### src/rtl/prim_pkg.sv
// prim_pkg: shared types, default widths and helpers for the primitive assembler.
package prim_pkg;

    localparam int unsigned XY_W_DEF      = 16;
    localparam int unsigned Z_W_DEF       = 8;
    localparam int unsigned UV_W_DEF      = 32;
    localparam int unsigned VTX_W_DEF     = 2 * XY_W_DEF + Z_W_DEF + 2 * UV_W_DEF;
    // Width of the {x,y} key handed to the degenerate-triangle comparator (covers XY_W <= 32).
    localparam int unsigned XY_PAIR_MAX_W = 64;
    localparam int unsigned CNT_W         = 16;

    typedef enum logic [1:0] {
        TOPO_LIST  = 2'd0,
        TOPO_STRIP = 2'd1,
        TOPO_FAN   = 2'd2
    } topo_e;

    typedef enum logic [1:0] {
        ST_FETCH = 2'd0,
        ST_LOAD  = 2'd1,
        ST_EMIT  = 2'd2
    } state_e;

    // Vertex layout at default widths, x in the MSBs.
    typedef struct packed {
        logic signed [XY_W_DEF-1:0] x;
        logic signed [XY_W_DEF-1:0] y;
        logic [Z_W_DEF-1:0]         z;
        logic [UV_W_DEF-1:0]        u;
        logic [UV_W_DEF-1:0]        v;
    } vertex_t;

    function automatic logic signed [XY_W_DEF-1:0] vtx_x(input vertex_t vtx);
        return vtx.x;
    endfunction

    function automatic logic signed [XY_W_DEF-1:0] vtx_y(input vertex_t vtx);
        return vtx.y;
    endfunction

    function automatic logic [Z_W_DEF-1:0] vtx_z(input vertex_t vtx);
        return vtx.z;
    endfunction

    function automatic logic [UV_W_DEF-1:0] vtx_u(input vertex_t vtx);
        return vtx.u;
    endfunction

    function automatic logic [UV_W_DEF-1:0] vtx_v(input vertex_t vtx);
        return vtx.v;
    endfunction

    // Mode 3 is reserved and falls back to list topology.
    function automatic topo_e decode_mode(input logic [1:0] mode);
        case (mode)
            2'd1:    return TOPO_STRIP;
            2'd2:    return TOPO_FAN;
            default: return TOPO_LIST;
        endcase
    endfunction

    // True when any two of the three {x,y} keys coincide.
    function automatic logic tri_degenerate(input logic [XY_PAIR_MAX_W-1:0] a,
                                            input logic [XY_PAIR_MAX_W-1:0] b,
                                            input logic [XY_PAIR_MAX_W-1:0] c);
        return (a == b) || (a == c) || (b == c);
    endfunction

endpackage

### src/rtl/prim_assembler.sv
// prim_assembler: pops packed vertices from the vertex FIFO, assembles list/strip/fan
// triangles and hands them to the rasterizer over a valid/busy handshake.
// Optional build macro PRIM_ASSEMBLER_DEGEN_CULL_EN: culls triangles with coincident
// (x,y) vertices and exposes o_cull_count.
module prim_assembler
    import prim_pkg::*;
#(
    parameter  int unsigned XY_W  = XY_W_DEF,
    parameter  int unsigned Z_W   = Z_W_DEF,
    parameter  int unsigned UV_W  = UV_W_DEF,
    localparam int unsigned VTX_W = 2 * XY_W + Z_W + 2 * UV_W
) (
    input  logic             i_clk,
    input  logic             i_rst,
    input  logic [1:0]       i_mode,
    input  logic             i_restart,
    input  logic [VTX_W-1:0] i_fifo_data,
    input  logic             i_fifo_empty,
    output logic             o_fifo_read,
    output logic             o_tri_valid,
    input  logic             i_raster_busy,
    output logic [VTX_W-1:0] o_vtx0,
    output logic [VTX_W-1:0] o_vtx1,
    output logic [VTX_W-1:0] o_vtx2,
    output logic [15:0]      o_tri_count
`ifdef PRIM_ASSEMBLER_DEGEN_CULL_EN
    ,
    output logic [15:0]      o_cull_count
`endif
);

    state_e             state_q, state_d;
    topo_e              mode_q, mode_d;
    logic [1:0]         vcount_q, vcount_d;
    logic               parity_q, parity_d;
    logic               valid_q, valid_d;
    logic [CNT_W-1:0]   count_q, count_d;
    // s0 holds list slot 0 / strip n-2 / fan pivot; s1 holds list slot 1 / n-1.
    logic [VTX_W-1:0]   s0_q, s0_d;
    logic [VTX_W-1:0]   s1_q, s1_d;
    logic [VTX_W-1:0]   vtx0_q, vtx0_d;
    logic [VTX_W-1:0]   vtx1_q, vtx1_d;
    logic [VTX_W-1:0]   vtx2_q, vtx2_d;
`ifdef PRIM_ASSEMBLER_DEGEN_CULL_EN
    logic [CNT_W-1:0]   cull_q, cull_d;
`endif

    // Pop strobe: only FETCH may read, at most one read in flight.
    assign o_fifo_read = (state_q == ST_FETCH) && !i_fifo_empty;
    assign o_tri_valid = valid_q;
    assign o_vtx0      = vtx0_q;
    assign o_vtx1      = vtx1_q;
    assign o_vtx2      = vtx2_q;
    assign o_tri_count = count_q;
`ifdef PRIM_ASSEMBLER_DEGEN_CULL_EN
    assign o_cull_count = cull_q;
`endif

    // Next-state, slot selection and handshake bookkeeping.
    always_comb begin
        state_d  = state_q;
        mode_d   = mode_q;
        vcount_d = vcount_q;
        parity_d = parity_q;
        valid_d  = valid_q;
        count_d  = count_q;
        s0_d     = s0_q;
        s1_d     = s1_q;
        vtx0_d   = vtx0_q;
        vtx1_d   = vtx1_q;
        vtx2_d   = vtx2_q;
`ifdef PRIM_ASSEMBLER_DEGEN_CULL_EN
        cull_d   = cull_q;
`endif

        if (i_restart) begin
            // Restart wins over everything: drop partial/pending work, including a word in flight.
            state_d  = ST_FETCH;
            mode_d   = decode_mode(i_mode);
            vcount_d = 2'd0;
            parity_d = 1'b0;
            valid_d  = 1'b0;
            count_d  = '0;
`ifdef PRIM_ASSEMBLER_DEGEN_CULL_EN
            cull_d   = '0;
`endif
        end else begin
            case (state_q)
                ST_FETCH: begin
                    if (!i_fifo_empty) state_d = ST_LOAD;
                end

                ST_LOAD: begin
                    vcount_d = (vcount_q == 2'd3) ? 2'd3 : vcount_q + 2'd1;
                    state_d  = ST_FETCH;
                    if (vcount_q == 2'd0) begin
                        s0_d = i_fifo_data;
                    end else if (vcount_q == 2'd1) begin
                        s1_d = i_fifo_data;
                    end else begin
                        state_d = ST_EMIT;
                        vtx2_d  = i_fifo_data;
                        // Odd strip triangles swap the first two vertices to keep winding.
                        if ((mode_q == TOPO_STRIP) && parity_q) begin
                            vtx0_d = s1_q;
                            vtx1_d = s0_q;
                        end else begin
                            vtx0_d = s0_q;
                            vtx1_d = s1_q;
                        end
                        if (mode_q == TOPO_STRIP) s0_d = s1_q;
                        if (mode_q != TOPO_LIST)  s1_d = i_fifo_data;
`ifdef PRIM_ASSEMBLER_DEGEN_CULL_EN
                        valid_d = !tri_degenerate(
                            XY_PAIR_MAX_W'(vtx0_d[VTX_W-1 -: 2*XY_W]),
                            XY_PAIR_MAX_W'(vtx1_d[VTX_W-1 -: 2*XY_W]),
                            XY_PAIR_MAX_W'(vtx2_d[VTX_W-1 -: 2*XY_W]));
`else
                        valid_d = 1'b1;
`endif
                    end
                end

                ST_EMIT: begin
`ifdef PRIM_ASSEMBLER_DEGEN_CULL_EN
                    // EMIT entered without valid means the triangle was culled.
                    if (!valid_q) begin
                        state_d  = ST_FETCH;
                        parity_d = ~parity_q;
                        cull_d   = cull_q + CNT_W'(1);
                        if (mode_q == TOPO_LIST) vcount_d = 2'd0;
                    end else
`endif
                    if (!i_raster_busy) begin
                        state_d  = ST_FETCH;
                        valid_d  = 1'b0;
                        count_d  = count_q + CNT_W'(1);
                        parity_d = ~parity_q;
                        if (mode_q == TOPO_LIST) vcount_d = 2'd0;
                    end
                end

                default: state_d = ST_FETCH;
            endcase
        end
    end

    // FSM state register.
    always_ff @(posedge i_clk) begin
        if (i_rst) state_q <= ST_FETCH;
        else       state_q <= state_d;
    end

    // Control, vertex history and output registers.
    always_ff @(posedge i_clk) begin
        if (i_rst) begin
            mode_q   <= TOPO_LIST;
            vcount_q <= 2'd0;
            parity_q <= 1'b0;
            valid_q  <= 1'b0;
            count_q  <= '0;
            s0_q     <= '0;
            s1_q     <= '0;
            vtx0_q   <= '0;
            vtx1_q   <= '0;
            vtx2_q   <= '0;
`ifdef PRIM_ASSEMBLER_DEGEN_CULL_EN
            cull_q   <= '0;
`endif
        end else begin
            mode_q   <= mode_d;
            vcount_q <= vcount_d;
            parity_q <= parity_d;
            valid_q  <= valid_d;
            count_q  <= count_d;
            s0_q     <= s0_d;
            s1_q     <= s1_d;
            vtx0_q   <= vtx0_d;
            vtx1_q   <= vtx1_d;
            vtx2_q   <= vtx2_d;
`ifdef PRIM_ASSEMBLER_DEGEN_CULL_EN
            cull_q   <= cull_d;
`endif
        end
    end

endmodule

### config.mk
export PLATFORM = ihp-sg13g2
export DESIGN_NAME = prim_assembler
export DESIGN_NICKNAME = d
export VERILOG_FILES = /design/src/rtl/prim_pkg.sv /design/src/rtl/prim_assembler.sv
export SDC_FILE = /design/constraint.sdc
export NUM_CORES = 1
export LEC_CHECK = 0
export BUFFER_PORTS_ARGS = -buffer_cell sg13g2_buf_2
export CAP_MARGIN = 20
export CORE_ASPECT_RATIO = 0.6
export CORE_MARGIN = 18
export CORE_UTILIZATION = 40
export DETAILED_ROUTE_END_ITERATION = 10
export PLACE_DENSITY = 0.71
export SLEW_MARGIN = 20
export SYNTH_ARGS = -nofsm -noshare
export SYNTH_HDL_FRONTEND = slang
export SYNTH_SLANG_ARGS = --single-unit
### constraint.sdc
create_clock -name i_clk -period 3.9 [get_ports i_clk]
set_input_delay 0.195 -clock i_clk [delete_from_list [all_inputs] [get_ports i_clk]]
set_output_delay 0.195 -clock i_clk [all_outputs]
set_load 0.02 [all_outputs]
==> impl_metrics.ini <==
[timing]
grt_setup_unrepaired = no
drv_fanout = 1
fmax_mhz = 475
slew_headroom_pct = 83.1
fin_setup_tns_ns = 0
final-setup-viol-count = 0
min_period_ns = 2.11
skew_ns = 0.00776
finalMaxSlewViolations = 0
worstMarginPinSlew_ns = 0.423
finalHoldViolCount = 0
finalCritPeriodShare_pct = 54.0
setup_ws_ns = 1.79

[critical_path]
startpoint_type = flip-flop
crit_path_max_incr_delay_ns = 0.27
cpLargestDelayFamily = buffers and inverters
cp_num_cells = 9
required_ns = 4.11
crit_fanout = 8
end_kind = flip-flop
critPathLaunch = state_q[0]$_SDFFE_PP0P_
critical_path_arrival_ns = 2.31
path_class = reg -> reg
reg2reg_depth = 9
rr_startpoint = state_q[0]$_SDFFE_PP0P_
regToRegSetupSlack_ns = 1.79
crit_path_end = o_vtx2[49]$_SDFFE_PP0P_
crit_chain = nor2b_2 -> nor2b_2 -> and2_2 -> buf_2 -> buf_2 -> buf_1 -> buf_1 -> nand2_2 -> a21oi_2
cp_slowest_cell = buf_1
path_buf_inv = 4
r2r-end = o_vtx2[49]$_SDFFE_PP0P_

[route]
antenna_left = 0
drt-initial-drc-count = 815
dr.pass1.iters = 4
num_vias = 21100
wl_per_cell_microns = 29.6
via_per_inst = 5.31
finalWirelength_microns = 118000
drc = 0

[cts]
cts_root_buffer = buf_16
clockBufferDepth = 3
htreeDepth = 4
numCtsBuffers = 85
cts_tree = built
postCtsHoldBufs = 62
post-cts-setup-buffers = 0
post_cts_resize_count = 0
cts.sinks = 544
clk_pin_slew_ns = 0.02
clk_latency_ns = 0.33

[synthesis]
synth_top_area_share_pct = 48.9
synth_area_leader_cell = dfrbpq_1
ys_ff_latch = 544
avgSynthCellArea_sq_um = 19.8
netlist_area_sq_mm = 0.0545
synth_area_leaders = dfrbpq_1 (49%), mux2_1 (10%), nor3_2 (7.2%), nor2_1 (5.4%), nor2_2 (4.8%)
ys_seq_area_share_pct = 48.9
synth_warnings = 1
ys_types = 34
syn_inst = 2754

[min_path]
hold_path.class = in -> reg

[floorplanning]
die_y_microns = 322
ios = 441
tap_cells = 0
die_width_microns = 513
die_area_sq_mm = 0.165
fp-row-count = 75
start_util_pct = 40.4
core-area_sq_mm = 0.135

[place]
place.gp.congestion = 0.534
portBuffers = 440
place_ws_ns = 1.78
hpwl_microns = 93900

[run]
cap_viol_max_count = 0

[global_route]
grt_max_degree = 17
grt_pass1_vias = 23500
track_usage_pct = 9.11
overflow = 0
grt_first_pass_wirelength_microns = 175000
antenna_found_initial = 0

[outcome]
violations = fanout limit
status = finished, violations left

[power]
worst_ir_drop_vdd_mv = 9.56
leakagePower_nw = 4740
power_density_mw_per_mm2 = 206
finalPower_mw = 13.5

[final_layout]
multi_input_area_sq_mm = 0.0231
area_delta_synth_final_pct = 19.9
final_layout_size_suffix_gt1_share_pct = 34.3
nets = 4080
fin_util_pct = 48.4
fillers = 7710
insertedDiodeCount = 0
seq_area_sq_mm = 0.0266
[metrics by stage]
step,cell area (sq um),hold WS [ns],std cells
after global placement,60000,0.288,3820
after floorplan,58500,0.255,3297
after detailed placement,60000,0.294,3820
after CTS,65400,0.0000451,3979
after global routing,65400,0.00632,3979
final,65400,0.0618,3979
[sequential cells by signal, summed over array words and instances, names as in the netlist]
name,flops
o_vtx0,104
o_vtx1,104
o_vtx2,104
s0_q,104
s1_q,104
o_tri_count,16
mode_q,2
state_q,2
vcount_q,2
o_tri_valid,1
parity_q,1
[how the worst min path moves through the flow]
stage | start | to | cells after the start
after detailed placement | o_vtx2[103]$_SDFFE_PP0P_ | o_vtx2[103]$_SDFFE_PP0P_ | 2
after CTS | i_fifo_data[22] | o_vtx2[22]$_SDFFE_PP0P_ | 3
after global placement | o_vtx2[103]$_SDFFE_PP0P_ | o_vtx2[103]$_SDFFE_PP0P_ | 2
after global routing | i_fifo_data[18] | o_vtx2[18]$_SDFFE_PP0P_ | 3
final | i_mode[0] | mode_q[0]$_SDFFE_PP0P_ | 3
after floorplan | i_fifo_empty | state_q[0]$_SDFFE_PP0P_ | 1
[Yosys cell counts, drive strengths merged]
cell type and count:
a21oi 219, a22oi 1, and2 1, and3 3, buf 232, dfrbpq 544, inv 2, mux2 312
nand2 425, nand2b 6, nand3 5, nand3b 3, nand4 7, nor2 643, nor2b 7, nor3 316
nor4 1, o21ai 6, or2 3, or3 4, tiehi 1, xnor2 5, xor2 8
[worst register-to-register path, stage delays in order (launching register included)]
cell	delay (ns)
dfrbpq_1	0.23
nor2b_2	0.19
nor2b_2	0.20
and2_2	0.23
buf_2	0.21
buf_2	0.24
buf_1	0.24
buf_1	0.27
nand2_2	0.10
a21oi_2	0.06
[kinds of logic after synthesis]
family	count (synthesis)	synth area share [%]
mux	312	10.4
compound gates	226	5.36
simple gates	1424	26.2
xor+xnor	13	0.346
buf+inv	234	8.85
flops	544	48.9
other cells	1	0.0133
[final cells by class]
class	count	share of cell area, %
Tie cell	544	6.04
Timing Repair Buffer	817	11.2
Clock buffer	97	6.73
Multi-Input combinational cell	1975	35.3
Sequential cell	544	40.8
Inverter	2	0.0167
[metal layers]
layer | wire (microns) | GRT usage (%) | part of all wire [%]
Metal5 | 0 | 0 | 0
Metal4 | 1470 | 0.0331 | 1.3
Metal3 | 56400 | 16.2 | 48
Metal2 | 59700 | 20.6 | 51
[power breakdown]
group	switching, mW	internal [mW]
Combinational	0.272	0.159
Sequential	0.0217	7.61
Clock	1.81	3.61
Total	2.10	11.4
[placed cells by master (no fill, tap or decap), drive strengths merged]
| cell type | instances |
|---|---|
| nor2b | 7 |
| and2 | 1 |
| nor4 | 1 |
| a21oi | 219 |
| dlygate4sd3 | 62 |
| tiehi | 544 |
| o21ai | 6 |
| nand3b | 3 |
| buf | 852 |
| nand4 | 7 |
| mux2 | 312 |
| nand2 | 425 |
| or2 | 3 |
| nor2 | 643 |
| a22oi | 1 |
| and3 | 3 |
| dfrbpq | 544 |
| xnor2 | 5 |
| or3 | 4 |
| nand3 | 5 |
| xor2 | 8 |
| nor3 | 316 |
| inv | 2 |
| nand2b | 6 |
No activity file was read; power rests on OpenSTA's default activity.
